Note: the PDK is modified. The flow below ran on IHP SG13G2 with a modified .lib file, in which the cells' delays, pin capacitances and power were randomly rescaled. The results are therefore not those of the original IHP SG13G2. The other PDK files (.lef, .gds, wire RC) are unchanged.

===== config.mk =====
export PLATFORM = ihp-sg13g2
export DESIGN_NAME = fourteen_to_one_serializer
export DESIGN_NICKNAME = d
export VERILOG_FILES = /design/src/rtl/fourteen_to_one_serializer.sv
export SDC_FILE = /design/constraint.sdc
export NUM_CORES = 1
export LEC_CHECK = 0
export BUFFER_PORTS_ARGS = -buffer_cell sg13g2_buf_2
export CORE_MARGIN = 25
export CORE_UTILIZATION = 40
export CTS_CLUSTER_SIZE = 8
export DETAILED_ROUTE_END_ITERATION = 10
export LIB_FILES = /design/modified/sg13g2_stdcell_typ_1p20V_25C.lib
export RECOVER_POWER = 100
export SETUP_SLACK_MARGIN = 0.4
export SLEW_MARGIN = 10
export SYNTH_ARGS = -nofsm -noshare
export SYNTH_HDL_FRONTEND = slang
export SYNTH_SLANG_ARGS = --single-unit

===== constraint.sdc =====
create_clock -name clock -period 1.34 [get_ports clock]
set_clock_uncertainty 0.05 [all_clocks]
set_input_delay 0.067 -clock clock [delete_from_list [all_inputs] [get_ports clock]]
set_output_delay 0.067 -clock clock [all_outputs]
set_load 0.02 [all_outputs]

===== src/rtl/fourteen_to_one_serializer.sv =====
// 14-bit parallel-to-serial transmitter: MSB-first frame bracketed by active-low ss,
// with a programmable lead before the first bit and a guaranteed ss-high gap after.
module fourteen_to_one_serializer #(
  parameter int unsigned LEAD_CYCLES = 1,  // 1..15
  parameter int unsigned GAP_CYCLES  = 2   // 1..15
) (
  input  logic        clock,
  input  logic        resetn,
  input  logic        start,
  input  logic [13:0] data_in,
  output logic        ss,
  output logic        data_out,
  output logic        busy,
  output logic        done
);

  typedef enum logic [1:0] {
    IDLE  = 2'd0,
    LEAD  = 2'd1,
    SHIFT = 2'd2,
    GAP   = 2'd3
  } state_t;

  localparam logic [3:0] LEAD_INIT = 4'(LEAD_CYCLES - 1);
  localparam logic [3:0] GAP_INIT  = 4'(GAP_CYCLES - 1);

  state_t      state;
  logic [13:0] shreg;
  logic [3:0]  bit_cnt;
  logic [3:0]  ival_cnt;

  // Outputs are assigned alongside the state transition so they reflect the
  // state being entered, not the one being left.
  always_ff @(posedge clock or negedge resetn) begin
    if (!resetn) begin
      // NOTE: shreg and counters are cleared too, so a frame abandoned by reset
      // leaves nothing behind that could leak into the next one.
      state    <= IDLE;
      shreg    <= '0;
      bit_cnt  <= '0;
      ival_cnt <= '0;
      ss       <= 1'b1;
      data_out <= 1'b0;
      busy     <= 1'b0;
      done     <= 1'b0;
    end else begin
      // NOTE: non-blocking throughout, so every branch reads the pre-edge values
      // of shreg and the counters regardless of statement order.
      done <= 1'b0;
      case (state)
        IDLE: begin
          if (start) begin
            state    <= LEAD;
            shreg    <= data_in;
            ival_cnt <= LEAD_INIT;
            ss       <= 1'b0;
            data_out <= data_in[13];
            busy     <= 1'b1;
          end
        end

        LEAD: begin
          if (ival_cnt == 4'd0) begin
            state   <= SHIFT;
            bit_cnt <= 4'd13;
          end else begin
            ival_cnt <= ival_cnt - 4'd1;
          end
        end

        SHIFT: begin
          shreg   <= {shreg[12:0], 1'b0};
          bit_cnt <= bit_cnt - 4'd1;
          if (bit_cnt == 4'd0) begin
            state    <= GAP;
            ival_cnt <= GAP_INIT;
            ss       <= 1'b1;
            data_out <= 1'b0;
            done     <= 1'b1;
          end else begin
            data_out <= shreg[12];  // bit that becomes shreg[13] after this shift
          end
        end

        GAP: begin
          if (ival_cnt == 4'd0) begin
            state <= IDLE;
            busy  <= 1'b0;
          end else begin
            ival_cnt <= ival_cnt - 4'd1;
          end
        end

        default: begin
          state    <= IDLE;
          ss       <= 1'b1;
          data_out <= 1'b0;
          busy     <= 1'b0;
        end
      endcase
    end
  end

endmodule


===== ihp-sg13g2_excerpts/config.mk =====
# Excerpt of ihp-sg13g2/config.mk
# The design's config.mk overrides what is set with ?=.
export DONT_USE_CELLS += \
sg13g2_lgcp_1 \
sg13g2_sighold \
sg13g2_slgcp_1 \
sg13g2_dfrbp_2
export IO_PLACER_V ?= Metal2
export IO_PLACER_H ?= Metal3
export MIN_ROUTING_LAYER    ?= Metal2
export MAX_ROUTING_LAYER    ?= Metal5

===== ihp-sg13g2_excerpts/tech.lef =====
# Excerpt of ihp-sg13g2/lef/sg13g2_tech.lef
LAYER Metal2
  TYPE ROUTING ;
  DIRECTION VERTICAL ;
  PITCH 0.48 ;
  WIDTH 0.20 ;
END Metal2
LAYER Metal3
  TYPE ROUTING ;
  DIRECTION HORIZONTAL ;
  PITCH 0.42 ;
  WIDTH 0.20 ;
END Metal3
LAYER Metal4
  TYPE ROUTING ;
  DIRECTION VERTICAL ;
  PITCH 0.48 ;
  WIDTH 0.20 ;
END Metal4
LAYER Metal5
  TYPE ROUTING ;
  DIRECTION HORIZONTAL ;
  PITCH 0.42 ;
  WIDTH 0.20 ;
END Metal5
# Excerpt of ihp-sg13g2/lef/sg13g2_stdcell.lef
SITE CoreSite
  CLASS CORE ;
  SIZE 0.48 BY 3.78 ;
END CoreSite

===== ihp-sg13g2_excerpts/setRC.tcl =====
# Excerpt of ihp-sg13g2/setRC.tcl
# kohm/um and pF/um, for estimates until the routed wires are extracted.
set_layer_rc -layer Metal2 -resistance 2.53519E-03 -capacitance 1.69121E-04
set_layer_rc -layer Metal3 -resistance 1.54329E-03 -capacitance 1.82832E-04
set_layer_rc -layer Metal4 -resistance 6.31424E-04 -capacitance 1.66454E-04
set_layer_rc -layer Metal5 -resistance 6.84051E-04 -capacitance 8.57431E-05
set_wire_rc -signal -resistance 2.07259E-03 -capacitance 1.73072E-04
set_wire_rc -clock -resistance 2.48603E-03 -capacitance 1.44812E-04

===== ihp-sg13g2_excerpts/modified/cells.lib =====
/* Modified .lib (not the original IHP SG13G2 values) */
/* Excerpt of the modified library that the flow read. It holds, for a selection of cell families,
   the type with the most total area after synthesis of the first run. Some cells of the worst setup
   path after synthesis of the first run are included. Some of that path's arcs have their delay
   table, with only the index points near the path's slews and loads. Where several tables fit an
   arc's edges, the slowest sets its delay; tables that set no delay on this path are left out.
   Further tables are examples, with their first few index points only. Everything else is left out.
   */
/* /design/modified/sg13g2_stdcell_typ_1p20V_25C.lib (modified) */
library (sg13g2_stdcell_typ_1p20V_25C) {
  delay_model : table_lookup;
  capacitive_load_unit (1,pf);
  leakage_power_unit : "1pW";
  time_unit : "1ns";
  voltage_unit : "1V";
  nom_voltage : 1.2;
  power_lut_template (POWER_7x7ds1) {
    variable_1 : input_transition_time;
    variable_2 : total_output_net_capacitance;
  }
  lu_table_template (TIMING_DELAY_7x7ds1) {
    variable_1 : input_net_transition;
    variable_2 : total_output_net_capacitance;
  }
  power_lut_template (passive_POWER_7x1ds1) {
    variable_1 : input_transition_time;
  }
  cell (sg13g2_a21oi_2) {
    area : 14.5152;
    pin (Y) {
      direction : "output";
      function : "!((A1*A2)+B1)";
      timing () {
        related_pin : "B1";
        timing_sense : negative_unate;
        timing_type : combinational;
        when : "(A1 * !A2)";
        cell_fall (TIMING_DELAY_7x7ds1) {
          index_1 ("0.174, 0.3294");
          index_2 ("0.001, 0.0468");
          values ( \
            "0.0786744, 0.243924", \
            "0.0984054, 0.3252" \
          );
        }
      }
    }
    pin (A1) {
      direction : "input";
      capacitance : 0.00482482;
    }
    pin (A2) {
      direction : "input";
      capacitance : 0.00504663;
    }
    pin (B1) {
      direction : "input";
      capacitance : 0.00468129;
    }
  }
  cell (sg13g2_a221oi_1) {
    area : 14.5152;
    pin (Y) {
      direction : "output";
      function : "!((A1*A2)+(B1*B2)+C1)";
      timing () {
        related_pin : "B1";
        timing_sense : negative_unate;
        timing_type : combinational;
        when : "(A1 * !A2 * B2 * !C1)";
        cell_rise (TIMING_DELAY_7x7ds1) {
          index_1 ("0.0186, 0.0966");
          index_2 ("0.001, 0.0234");
          values ( \
            "0.150788, 0.468047", \
            "0.192926, 0.515001" \
          );
        }
      }
    }
    pin (A1) {
      direction : "input";
      capacitance : 0.00246224;
    }
    pin (A2) {
      direction : "input";
      capacitance : 0.00249205;
    }
    pin (B1) {
      direction : "input";
      capacitance : 0.00242736;
    }
    pin (B2) {
      direction : "input";
      capacitance : 0.00250709;
    }
    pin (C1) {
      direction : "input";
      capacitance : 0.0023704;
    }
  }
  cell (sg13g2_a22oi_1) {
    area : 10.8486;
    cell_leakage_power : 255.512;
    pin (Y) {
      direction : "output";
      function : "!((A1*A2)+(B1*B2))";
      internal_power () {
        related_pin : "B2";
        rise_power (POWER_7x7ds1) {
          index_1 ("0.0186, 0.0966, 0.174");
          index_2 ("0.001, 0.0234, 0.039");
          values ( \
            "0.00552126, 0.00604262, 0.00601745", \
            "0.00495625, 0.00556017, 0.00568908", \
            "0.00506807, 0.00551875, 0.00550054" \
          );
        }
      }
    }
    pin (A1) {
      direction : "input";
      capacitance : 0.002576;
    }
    pin (A2) {
      direction : "input";
      capacitance : 0.00256942;
    }
    pin (B1) {
      direction : "input";
      capacitance : 0.00252143;
    }
    pin (B2) {
      direction : "input";
      capacitance : 0.00250277;
    }
  }
  cell (sg13g2_and3_1) {
    area : 12.7008;
    cell_leakage_power : 382.788;
    pin (X) {
      direction : "output";
      function : "(A*B*C)";
      timing () {
        related_pin : "A";
        timing_sense : positive_unate;
        timing_type : combinational;
        cell_rise (TIMING_DELAY_7x7ds1) {
          index_1 ("0.0186, 0.0966, 0.174");
          index_2 ("0.001, 0.0234, 0.039");
          values ( \
            "0.100688, 0.185369, 0.234608", \
            "0.136304, 0.221556, 0.271117", \
            "0.162231, 0.249202, 0.298788" \
          );
        }
      }
    }
    pin (A) {
      direction : "input";
      capacitance : 0.00202858;
    }
    pin (B) {
      direction : "input";
      capacitance : 0.00201153;
    }
    pin (C) {
      direction : "input";
      capacitance : 0.00201798;
    }
  }
  cell (sg13g2_buf_8) {
    area : 23.5872;
    cell_leakage_power : 1163.72;
    pin (X) {
      direction : "output";
      function : "A";
      timing () {
        related_pin : "A";
        timing_sense : positive_unate;
        timing_type : combinational;
        cell_rise (TIMING_DELAY_7x7ds1) {
          index_1 ("0.0186, 0.0966");
          index_2 ("0.001, 0.1872");
          values ( \
            "0.084923, 0.195641", \
            "0.142391, 0.254896" \
          );
        }
      }
    }
    pin (A) {
      direction : "input";
      capacitance : 0.00668131;
    }
  }
  cell (sg13g2_dfrbpq_1) {
    area : 48.9888;
    cell_leakage_power : 1163.98;
    pin (Q) {
      direction : "output";
      function : "IQ";
      timing () {
        related_pin : "CLK";
        timing_sense : non_unate;
        timing_type : rising_edge;
        cell_fall (TIMING_DELAY_7x7ds1) {
          index_1 ("0.0186, 0.0966");
          index_2 ("0.001, 0.0234");
          values ( \
            "0.209828, 0.2844", \
            "0.260976, 0.33572" \
          );
        }
      }
    }
    pin (CLK) {
      direction : "input";
      capacitance : 0.00224344;
      internal_power () {
        rise_power (passive_POWER_7x1ds1) {
          index_1 ("0.0186, 0.0966, 0.174");
          values ( \
            "0.0132562, 0.0127926, 0.0128243" \
          );
        }
      }
    }
    pin (D) {
      direction : "input";
      capacitance : 0.00114989;
    }
    pin (RESET_B) {
      direction : "input";
      capacitance : 0.00412019;
    }
    ff (IQ,IQN) {
      clear : "RESET_B'";
      clocked_on : "CLK";
      next_state : "D";
    }
  }
  cell (sg13g2_inv_1) {
    area : 5.4432;
    cell_leakage_power : 144.277;
    pin (Y) {
      direction : "output";
      function : "!(A)";
      timing () {
        related_pin : "A";
        timing_sense : negative_unate;
        timing_type : combinational;
        cell_rise (TIMING_DELAY_7x7ds1) {
          index_1 ("0.0186, 0.0966, 0.174");
          index_2 ("0.001, 0.0234, 0.039");
          values ( \
            "0.0263228, 0.108668, 0.164015", \
            "0.0509868, 0.163045, 0.220598", \
            "0.0633079, 0.206118, 0.270383" \
          );
        }
      }
    }
    pin (A) {
      direction : "input";
      capacitance : 0.00263805;
    }
  }
  cell (sg13g2_nand2_1) {
    area : 7.2576;
    cell_leakage_power : 110.494;
    pin (Y) {
      direction : "output";
      function : "!(A*B)";
      timing () {
        related_pin : "A";
        timing_sense : negative_unate;
        timing_type : combinational;
        cell_rise (TIMING_DELAY_7x7ds1) {
          index_1 ("0.0186, 0.0966");
          index_2 ("0.001, 0.0234, 0.039");
          values ( \
            "0.0306693, 0.117261, 0.17563", \
            "0.0590026, 0.174843, 0.235293" \
          );
        }
      }
    }
    pin (A) {
      direction : "input";
      capacitance : 0.00242418;
    }
    pin (B) {
      direction : "input";
      capacitance : 0.00250162;
    }
  }
  cell (sg13g2_nor2b_1) {
    area : 9.072;
    cell_leakage_power : 194.084;
    pin (Y) {
      direction : "output";
      function : "!(A+!B_N)";
    }
    pin (A) {
      direction : "input";
      capacitance : 0.00292348;
    }
    pin (B_N) {
      direction : "input";
      capacitance : 0.00226593;
    }
  }
  cell (sg13g2_nor2b_2) {
    area : 12.7008;
    pin (Y) {
      direction : "output";
      function : "!(A+!B_N)";
      timing () {
        related_pin : "A";
        timing_sense : negative_unate;
        timing_type : combinational;
        cell_fall (TIMING_DELAY_7x7ds1) {
          index_1 ("0.174, 0.3294");
          index_2 ("0.001, 0.0468, 0.078");
          values ( \
            "0.0657303, 0.209016, 0.269655", \
            "0.0822871, 0.278301, 0.355667" \
          );
        }
      }
    }
    pin (A) {
      direction : "input";
      capacitance : 0.00567165;
    }
    pin (B_N) {
      direction : "input";
      capacitance : 0.00268047;
    }
  }
  cell (sg13g2_nor4_2) {
    area : 21.7728;
    pin (Y) {
      direction : "output";
      function : "!(A+B+C+D)";
      timing () {
        related_pin : "B";
        timing_sense : negative_unate;
        timing_type : combinational;
        cell_rise (TIMING_DELAY_7x7ds1) {
          index_1 ("0.0966, 0.174");
          index_2 ("0.001, 0.0468");
          values ( \
            "0.175257, 0.542518", \
            "0.197218, 0.570759" \
          );
        }
      }
    }
    pin (A) {
      direction : "input";
      capacitance : 0.00575888;
    }
    pin (B) {
      direction : "input";
      capacitance : 0.00571716;
    }
    pin (C) {
      direction : "input";
      capacitance : 0.00567206;
    }
    pin (D) {
      direction : "input";
      capacitance : 0.00553397;
    }
  }
  cell (sg13g2_o21ai_1) {
    area : 9.072;
    cell_leakage_power : 219.087;
    pin (Y) {
      direction : "output";
      function : "!((A1+A2)*B1)";
      timing () {
        related_pin : "A1";
        timing_sense : negative_unate;
        timing_type : combinational;
        cell_rise (TIMING_DELAY_7x7ds1) {
          index_1 ("0.0186, 0.0966, 0.174");
          index_2 ("0.001, 0.0234, 0.039");
          values ( \
            "0.062831, 0.210209, 0.311125", \
            "0.0896274, 0.24067, 0.341852", \
            "0.107051, 0.266739, 0.368291" \
          );
        }
      }
      internal_power () {
        related_pin : "B1";
        rise_power (POWER_7x7ds1) {
          index_1 ("0.0186, 0.0966");
          index_2 ("0.001, 0.0234, 0.039");
          values ( \
            "0.00207137, 0.00269951, 0.00269018", \
            "0.00188378, 0.00241082, 0.00245849" \
          );
        }
      }
    }
    pin (A1) {
      direction : "input";
      capacitance : 0.00259609;
    }
    pin (A2) {
      direction : "input";
      capacitance : 0.00257226;
    }
    pin (B1) {
      direction : "input";
      capacitance : 0.00247142;
    }
  }
  cell (sg13g2_or3_1) {
    area : 12.7008;
    cell_leakage_power : 312.123;
    pin (X) {
      direction : "output";
      function : "(A+B+C)";
      timing () {
        related_pin : "A";
        timing_sense : positive_unate;
        timing_type : combinational;
        cell_rise (TIMING_DELAY_7x7ds1) {
          index_1 ("0.0186, 0.0966, 0.174");
          index_2 ("0.001, 0.0234");
          values ( \
            "0.0626197, 0.128231", \
            "0.102279, 0.168273", \
            "0.129242, 0.196295" \
          );
        }
      }
    }
    pin (A) {
      direction : "input";
      capacitance : 0.0020235;
    }
    pin (B) {
      direction : "input";
      capacitance : 0.00197155;
    }
    pin (C) {
      direction : "input";
      capacitance : 0.0018744;
    }
  }
  cell (sg13g2_xnor2_1) {
    area : 14.5152;
    cell_leakage_power : 241.511;
    pin (Y) {
      direction : "output";
      function : "!(A^B)";
      timing () {
        related_pin : "A";
        timing_sense : non_unate;
        timing_type : combinational;
        cell_rise (TIMING_DELAY_7x7ds1) {
          index_1 ("0.0186, 0.0966");
          index_2 ("0.001, 0.0234");
          values ( \
            "0.0478686, 0.164045", \
            "0.0721053, 0.192353" \
          );
        }
      }
    }
    pin (A) {
      direction : "input";
      capacitance : 0.00522826;
    }
    pin (B) {
      direction : "input";
      capacitance : 0.00473213;
    }
  }
}

# results with the modified .lib
* Word level (Yosys, flattened, before mapping)
Cells that the tools add are included.
Cells by class: $add $sub $neg 2, eq/ne operators 8, muxes and demuxes 24, reductions and logical operators 13
Operators with widths (number):
- $pmux 13 s2 | 1
- $mux 4 | 4
- $mux 13 | 1
- $pmux 4 s3 | 1
- $ne 2x2->1 const B | 5
- $reduce_and 3->1 | 3
- $logic_not 4->1 | 2
- $mux 1 | 8
- $mux 2 | 4
- $pmux 2 s4 | 1
- $pmux 4 s2 | 1
- $sub 4x1->4 const B | 2
- $pmux 1 s2 | 3
- $reduce_bool 2->1 | 3
- $eq 2x2->1 const B | 2
- $reduce_and 2->1 | 2
- $reduce_and 4->1 | 1
- $eq 2x1->1 const B | 1
- $logic_not 2->1 | 1
- $reduce_or 2->1 | 1
Storage, ports and cells: register bits after elaboration 27, input port bits 17, output and inout bits 4, word-level logic and storage cells 55

* Logic depth before layout (Yosys ltp)
Gate-level depths: netlist of the first run.
depth in word-level cells 4, depth in mapped cells 7, depth with buffers taken out 4

* Worst setup path after synthesis of the first run
OpenSTA, ideal clock, no wires.
path kind reg-to-reg, start register bit_cnt[0], end register data_out, library setup time 192 ps, data arrival time 968 ps, data required time 1098 ps, path slack 130 ps, stages on the path, launching flop included 5, path buffers 0, clock period less this slack 1210 ps, path through dfrbpq_1 > nor4_2 > nor2b_2 > a221oi_1 > a21oi_2
On the way: longest elaborated chain between the ends 3
RTL lines:
- start, declared | RTL line 29 | logic [3:0] bit_cnt;
- start signal, assigned | RTL line 73 | bit_cnt <= bit_cnt - 4'd1;
- $logic_not 4->1 | RTL line 74 | if (bit_cnt == 4'd0) begin
- $mux 1 | RTL line 74
- $pmux 1 s2 | RTL line 50 | case (state)
- end signal, assigned | RTL line 57 | data_out <= data_in[13];
- end signal, assigned | RTL line 81 | data_out <= shreg[12];
- end, declared | RTL line 12 | output logic data_out,
No other way between the ends. A chain may end at the register's enable or synchronous reset.

* Worst setup path after layout of the first run
start register state[1], end register busy
On the way: longest elaborated chain between the ends 3, elaborated cells between the ends (all ways) 7, those cells by class 3 x eq/ne; 1 x mux; 3 x reduce/logical
RTL lines:
- start, declared | RTL line 27 | state_t state;
- start signal, assigned | RTL line 38 | state <= IDLE;
- start signal, assigned | RTL line 53 | state <= LEAD;
- start signal, assigned | RTL line 64 | state <= SHIFT;
- $eq 2x2->1 / $logic_not 2->1 (equally long branches) | RTL line 50
- $ne 2x2->1 (no source line) / $reduce_bool 2->1 (equally long branches)
- $reduce_and 3->1 (no source line)
- end signal, assigned | RTL line 44 | busy <= 1'b0;
- end signal, assigned | RTL line 58 | busy <= 1'b1;
- end signal, assigned | RTL line 88 | busy <= 1'b0;
- end, declared | RTL line 13 | output logic busy,
Parallel ways exist; a longest one is shown, timed or not.

* Use of the excerpt's cells after synthesis of the first run
Instances and area:
- dfrbpq_1 | number 27, area of all instances 1322.7 µm²
- o21ai_1 | number 18, area of all instances 163.3 µm²
- a22oi_1 | number 15, area of all instances 162.7 µm²
- nand2_1 | number 20, area of all instances 145.2 µm²
- nor2b_1 | number 10, area of all instances 90.7 µm²
- buf_8 | number 3, area of all instances 70.8 µm²
- nor4_2 | number 3, area of all instances 65.3 µm²
- a221oi_1 | number 2, area of all instances 29.0 µm²
- xnor2_1 | number 2, area of all instances 29.0 µm²
- nor2b_2 | number 2, area of all instances 25.4 µm²
- or3_1 | number 2, area of all instances 25.4 µm²
- inv_1 | number 3, area of all instances 16.3 µm²
- a21oi_2 | number 1, area of all instances 14.5 µm²
- and3_1 | number 1, area of all instances 12.7 µm²
- types not in the excerpt (13) | number 35, area of all instances 333.8 µm²
- total | number 144, area of all instances 2506.9 µm²

* Cell delays on the worst setup path before layout of the first run
OpenSTA, ideal clock, no wires.
Start of the path: path kind reg-to-reg, clock arrival at the launching flip-flop 0.0000 ns
Arcs:
- dfrbpq_1 | arc CLK to Q, edges rise to fall, slew at the input 0.0000 ns, load capacitance 0.0218 pF, cell delay 0.2669 ns
- nor4_2 | arc B to Y, edges fall to rise, slew at the input 0.1009 ns, load capacitance 0.0132 pF, cell delay 0.2743 ns
- nor2b_2 | arc A to Y, edges rise to fall, slew at the input 0.2312 ns, load capacitance 0.0106 pF, cell delay 0.1060 ns
- a221oi_1 | arc B1 to Y, edges fall to rise, slew at the input 0.0785 ns, load capacitance 0.0048 pF, cell delay 0.2376 ns
- a21oi_2 | arc B1 to Y, edges rise to fall, slew at the input 0.2050 ns, load capacitance 0.0012 pF, cell delay 0.0832 ns
At the end point: data arrival time 0.9680 ns, data required time 1.0976 ns, path slack 0.1296 ns

# results with the modified .lib
==> results of run 1 <==
## power groups by stage
| stage | Sequential, mW | Clock, mW | Combinational (mW) |
|---|---|---|---|
| finish | 1.96 | 0.350 | 1.34 |
| global route | 1.98 | 0.392 | 1.46 |
| CTS | 1.96 | 0.359 | 1.22 |
| detailed placement | 1.98 | 0 | 0.980 |
| global placement | 1.97 | 0 | 0.957 |
| floorplan | 1.94 | 0 | 0.950 |
## synthesized netlist by cell type
cell type / n / share of area, %
nor3_1: 1 / 0.36
nor4_2: 3 / 2.6
buf_16: 1 / 1.8
nor2b_2: 2 / 1.0
buf_1: 3 / 0.87
xnor2_1: 2 / 1.2
a21oi_1: 7 / 2.5
a21oi_2: 1 / 0.58
a22oi_1: 15 / 6.5
or3_1: 2 / 1.0
and2_1: 1 / 0.36
inv_1: 3 / 0.65
nor2_1: 9 / 2.6
nor2b_1: 10 / 3.6
and3_1: 1 / 0.51
o21ai_1: 18 / 6.5
or2_1: 1 / 0.36
nand2b_1: 3 / 1.1
nand3b_1: 1 / 0.51
nor2_2: 1 / 0.43
nand3_1: 3 / 1.1
dfrbpq_1: 27 / 53
a221oi_1: 2 / 1.2
nand2_1: 20 / 5.8
buf_8: 3 / 2.8
buf_2: 2 / 0.72
inv_2: 2 / 0.58
## stage by stage
| step | setup WS [ns] | hold WS (ns) | total power [mW] |
|---|---|---|---|
| 2_1_floorplan | 0.142 | 0.149 | 2.89 |
| 3_5_place_dp | 0.0551 | 0.319 | 2.96 |
| 5_1_grt | 0.0256 | 0.0143 | 3.83 |
| 6_report | 0.106 | 0.0227 | 3.65 |
| 3_3_place_gp | 0.0659 | 0.315 | 2.93 |
| 4_1_cts | 0.142 | 0.00329 | 3.54 |
## how the worst max path moves through the flow
stage / slack, ns / start / endpoint
2_1_floorplan: 0.14 / bit_cnt[1] / data_out
3_3_place_gp: 0.07 / state[0] / ival_cnt[3]
3_5_place_dp: 0.06 / state[1] / shreg[9]
4_1_cts: 0.14 / bit_cnt[3] / data_out
5_1_grt: 0.03 / state[1] / ival_cnt[3]
6_report: 0.11 / state[1] / busy
## sequential cells by signal, indices dropped and copies added (netlist names)
register / flops
ival_cnt: 4
busy: 1
shreg: 13
data_out: 1
done: 1
bit_cnt: 4
ss: 1
state: 2
## worst min-delay path, cell delays in order
cell	delay, ns
buf_2	0.09
a22oi_1	0.11
o21ai_1	0.07
## repair_timing
item                                    CTS  global route
hold endpoints to repair                  2             1
hold buffers                              2             1
setup buffers                            13             7
gates resized for setup                  17            21
pin swaps                                 9            10
endpoints found under the setup margin   27            29
## cells by family (layout without fill, tap and decap cells)
kind of cell / Yosys count / after routing
buffers and inverters: 14 / 75
XOR/XNOR: 2 / 2
AO/OA/AOI/OAI: 43 / 43
AND/OR/NAND/NOR: 58 / 58
flip-flops: 27 / 27
## per-layer routing
metal / vias up / wire length, um
Metal5: - / 0
Metal4: 0 / 68
Metal3: 16 / 2140
Metal2: 553 / 2570
Metal1: 646 / -
## area by class of cell
cell class / instances / area [um2] / area share (%)
sequential: 27 / 1340 / 42.5
multi-input combinational: 103 / 1070 / 33.9
timing repair buffer: 62 / 613 / 19.4
clock buffer: 7 / 87.1 / 2.76
inverter: 5 / 39.9 / 1.27
clock inverter: 1 / 5.44 / 0.173
## placed cells by master, fill, tap and decap left out, types with 9 or more instances in the layout
cell type,instances
buf_2,17
nand2_1,9
dfrbpq_1,18
dfrbpq_2,9
a22oi_1,15
buf_1,37
o21ai_1,18
nand2_2,11
==> flow_summary.ini, run 1 <==
[status]
outcome = finished clean

[clock_network]
clockBufferDepth = 2
htreeDepth = 2
cts_buffers = 5
clk-insertion-delay-late_ns = 0.30
cts_root_buffer = buf_4
cts_num_sinks = 27
path_clk_slew_ns = 0.07
cts_tree = built

[global_route]
use_metal2_pct = 9.93
gr-total-overflow = 0
first_global_vias = 1225
grt_busiest_layer = Metal2
grt_start_max_net_pins = 9
antenna_found_initial = 0
grtUsageTotal_pct = 4.06
grt_pass1_wl_mm = 7.42
use_metal3_pct = 6.69
use_metal4_pct = 0

[setup_path]
critPathArrivalTime_ns = 1.31
critPathTopFamily = flip-flops
r2r-start = state[1]
worstReg2RegEnd = busy
critPathRequiredTime_ns = 1.41
reg2regPathDepth = 5
crit_cells = 5
path_class = flip-flop to flip-flop
cp-start-kind = flip-flop
crit_fanout = 6
cp_num_buf_inv = 2
end_kind = flip-flop
rrSetupSlack_ns = 0.11
cp_slowest_cell = dfrbpq_2
critical_path.max_stage_delay_ns = 0.29
path_cells = buf_1, buf_8, nor2_2, a21oi_2, a21oi_1

[cells_and_area]
num_antenna_cells = 0
syn_to_final_growth_pct = 25.8
fillers = 348
fin_util_pct = 53.0
fin_nets = 221
stdcell_count = 205
drive_gt1_share_pct = 32.7
design_area_mm2 = 0.00315

[sta]
setup_tns_ns = 0
rsz0062_at_grt = true
hold_viol_final = 0
worst_slew_pin_slew_ns = 0.288
min_period_ns = 1.23
drv_slew = 0
period_share_pct = 92.1
max_freq_ghz = 0.810
setup_viol = 0
drv_fanout = 0
maxSlewHeadroom_pct = 88.5

[placed_design]
hpwl_mm = 3.57
gp_congestion = 0.480
port_buffers = 20
placed_cells = 174
placed_area_mm2 = 0.00273

[min_path]
hold_end = shreg[7]
min_from = data_in[7]
hold_path_class = input pin to flip-flop
min_path_cells = 3

[yosys]
synth_nets = 161
synthCells = 144
syn-mean-instance-area_um2 = 17.4
synthSimpleGateAreaFrac_pct = 21.4
ys_ff_latch = 27
synth_xor_xnor_area_share_pct = 1.16
synthMuxAreaShare_pct = 0
ys_seq_area_share_pct = 52.8
synth_comb_area_leader = simple AND/OR/NAND/NOR gates
ys_warn_count = 1
netlist_area_mm2 = 0.00251
yosysUniqueCellTypes = 27
synth_compound_area_share_pct = 17.3

[floorplan]
start_util_pct = 42.1
core_area_mm2 = 0.00595
dieHeight_um = 129
num_rows = 20
dieWidth_um = 129
dieArea_mm2 = 0.0167
taps = 0
io_pins = 21

[detailed_routing]
num_vias = 1215
drcViolationCount = 0
routed_wl_mm = 4.78
viasPerCell = 5.93
postRouteAntennaNets = 0
wire_per_inst_um = 23.3
first_pass_iters = 4
first_iter_violations = 44

[power]
power.density_mw_per_mm2 = 1160
ir_drop_mv = 9.29
p_leak_nw = 301
netSwitchingFraction_pct = 23.5
p_sw_uw = 858
clkPwrFrac_pct = 9.6
pwr-share-comb_pct = 36.8
internal_power_mw = 2.80
power.share.sequential_pct = 53.6

[run]
max_cap_viol_count = 0
Power figures use the tool's default switching activity.
==> inputs of run 2 (changes only) <==
--- a/config.mk
+++ b/config.mk
@@ -8,7 +8,6 @@
 export BUFFER_PORTS_ARGS = -buffer_cell sg13g2_buf_2
 export CORE_MARGIN = 25
 export CORE_UTILIZATION = 40
-export CTS_CLUSTER_SIZE = 8
 export DETAILED_ROUTE_END_ITERATION = 10
 export LIB_FILES = /design/modified/sg13g2_stdcell_typ_1p20V_25C.lib
 export RECOVER_POWER = 100
==> constraint.sdc (replaced) <==
create_clock -name clock -period 1.34 [get_ports clock]
set_clock_uncertainty 0.05 [all_clocks]
set_input_delay 0.201 -clock clock [delete_from_list [all_inputs] [get_ports clock]]
set_output_delay 0.201 -clock clock [all_outputs]
set_load 0.02 [all_outputs]
# results with the modified .lib
==> flow_summary.ini, run 2 (synthesis gave the netlist of run 1 again) <==
[floorplan]
num_rows = 20
start_util_pct = 42.1
core_area_mm2 = 0.00595
dieArea_mm2 = 0.0167
taps = 0
io_pins = 21
dieHeight_um = 129
dieWidth_um = 129

[detailed_routing]
drt-metal2-wl_mm = 2.61
wl_metal4_um = 236
first_iter_violations = 69
wl_metal3_mm = 2.15
drcViolationCount = 0
wire_per_inst_um = 23.7
routed_wl_mm = 5.00
first_pass_iters = 4
postRouteAntennaNets = 0
viasPerCell = 5.96
num_vias = 1258

[cells_and_area]
num_antenna_cells = 0
fillers = 341
fin_util_pct = 54.8
final_cell_mix = buf_1, buf_2, o21ai_1, dfrbpq_1, a22oi_1
mostFrequentLayoutCell = buf_1
stdcell_count = 211
drive_gt1_share_pct = 37.0
regMostFlops = shreg
syn_to_final_growth_pct = 30.2
multi_input_area_mm2 = 0.00108
fin_nets = 227
top_regs = shreg x13, bit_cnt x4, ival_cnt x4
largest_register_ff_count = 13
regArea_mm2 = 0.00134

[power]
p_total_mw = 3.85
ir_drop_mv = 10.2
power.density_mw_per_mm2 = 1180
p_leak_nw = 295

[clock_network]
htreeDepth = 2
cts_num_sinks = 27
path_clk_slew_ns = 0.07
cts_tree = built
clockBufferDepth = 2
cts_buffers = 5
clk-insertion-delay-late_ns = 0.31
cts_root_buffer = buf_4

[setup_path]
cp-start-kind = flip-flop
cp_num_buf_inv = 1
critPathArrivalTime_ns = 1.35
critical_path.max_stage_delay_ns = 0.28
critPathRequiredTime_ns = 1.44
cp_slowest_cell = dfrbpq_2
path_class = flip-flop to flip-flop
path_cells = buf_1, nor3_1, nand2_1, a21oi_1, nand3_1
end_kind = flip-flop
critPathTopFamily = simple AND/OR/NAND/NOR gates
crit_fanout = 3

[sta]
drv_fanout = 0
hold_viol_final = 0
worst_slew_pin_slew_ns = 0.263
drv_slew = 0
maxSlewHeadroom_pct = 89.5
period_share_pct = 93.5
setup_viol = 0
min_period_ns = 1.25
rsz0062_at_grt = true
max_freq_ghz = 0.798

[global_route]
use_metal2_pct = 10.4
antenna_found_initial = 0
use_metal4_pct = 0.228
grt_pass1_wl_mm = 7.65
grtUsageTotal_pct = 4.19
first_global_vias = 1260
grt_start_max_net_pins = 9
use_metal3_pct = 6.56
gr-total-overflow = 0
grt_busiest_layer = Metal2

[placed_design]
gp_congestion = 0.481
placed_cells = 174
port_buffers = 20
hpwl_mm = 3.52

[run]
max_cap_viol_count = 0

[status]
outcome = finished clean

[min_path]
hold_path_class = input pin to flip-flop
-- run 2: cell types whose count changed in the layout (fill, tap and decap cells not counted), sizes merged --
| cell | before | now |
|---|---|---|
| buf | 66 | 75 |
| dlygate4sd3 | 3 | 0 |
-- run 2: layout make-up --
type | instances | share of cell area (%)
clock inverters | 1 | 0.167
multi-input cells | 103 | 33.0
clock buffers | 7 | 2.67
repair buffers | 68 | 21.8
flip-flops and latches | 27 | 41.1
inverters | 5 | 1.22
-- run 2: repair_timing --
| item | CTS | global route |
|---|---|---|
| pin swaps | 11 | 3 |
| hold buffers | 0 | 0 |
| setup endpoints to repair | 31 | 31 |
| setup buffers | 17 | 12 |
| endpoints found under the hold margin | 0 | 0 |
| gates resized for setup | 36 | 7 |
-- run 2: final timing paths --
path                       startpoint          to  slack (ns)  depth (start not counted)
setup / recovery           bit_cnt[1]  bit_cnt[3]        0.09                          5
hold / removal             data_in[7]    shreg[7]        0.13                          3
setup reg to reg           bit_cnt[1]  bit_cnt[3]        0.09                          5
hold reg to reg              shreg[1]    shreg[1]        0.34                          2
max in group asynchronous      resetn          ss        0.54                          2
min in group asynchronous      resetn    state[1]        0.31                          1
-- run 2: stage by stage --
step | worst slack, ns | area (um2) | TNS (ns) | hold WS [ns]
3_3_place_gp | 0.0346 | 2730 | 0 | 0.319
3_5_place_dp | 0.0750 | 2730 | 0 | 0.324
2_1_floorplan | 0.142 | 2610 | 0 | 0.283
5_1_grt | -0.0314 | 3260 | -0.0596 | 0.120
4_1_cts | 0.0818 | 3180 | 0 | 0.128
6_report | 0.0873 | 3260 | 0 | 0.129
-- run 2: routing by layer --
metal   share of wire [%]  up-vias
Metal1                  -      659
Metal2                 52      552
Metal3                 43       45
Metal4                4.7        2
Metal5               0.18        -
-- run 2: tightest hold or removal path, delay by kind of cell --
kind | cells | cell delay [ns]
buffers and inverters | 1 | 0.09
AO/OA/AOI/OAI | 2 | 0.17
-- run 2: power breakdown --
group / internal [mW] / total, mW / switching, mW
Sequential: 1.81 / 1.97 / 0.154
Combinational: 0.933 / 1.53 / 0.595
Clock: 0.201 / 0.357 / 0.156
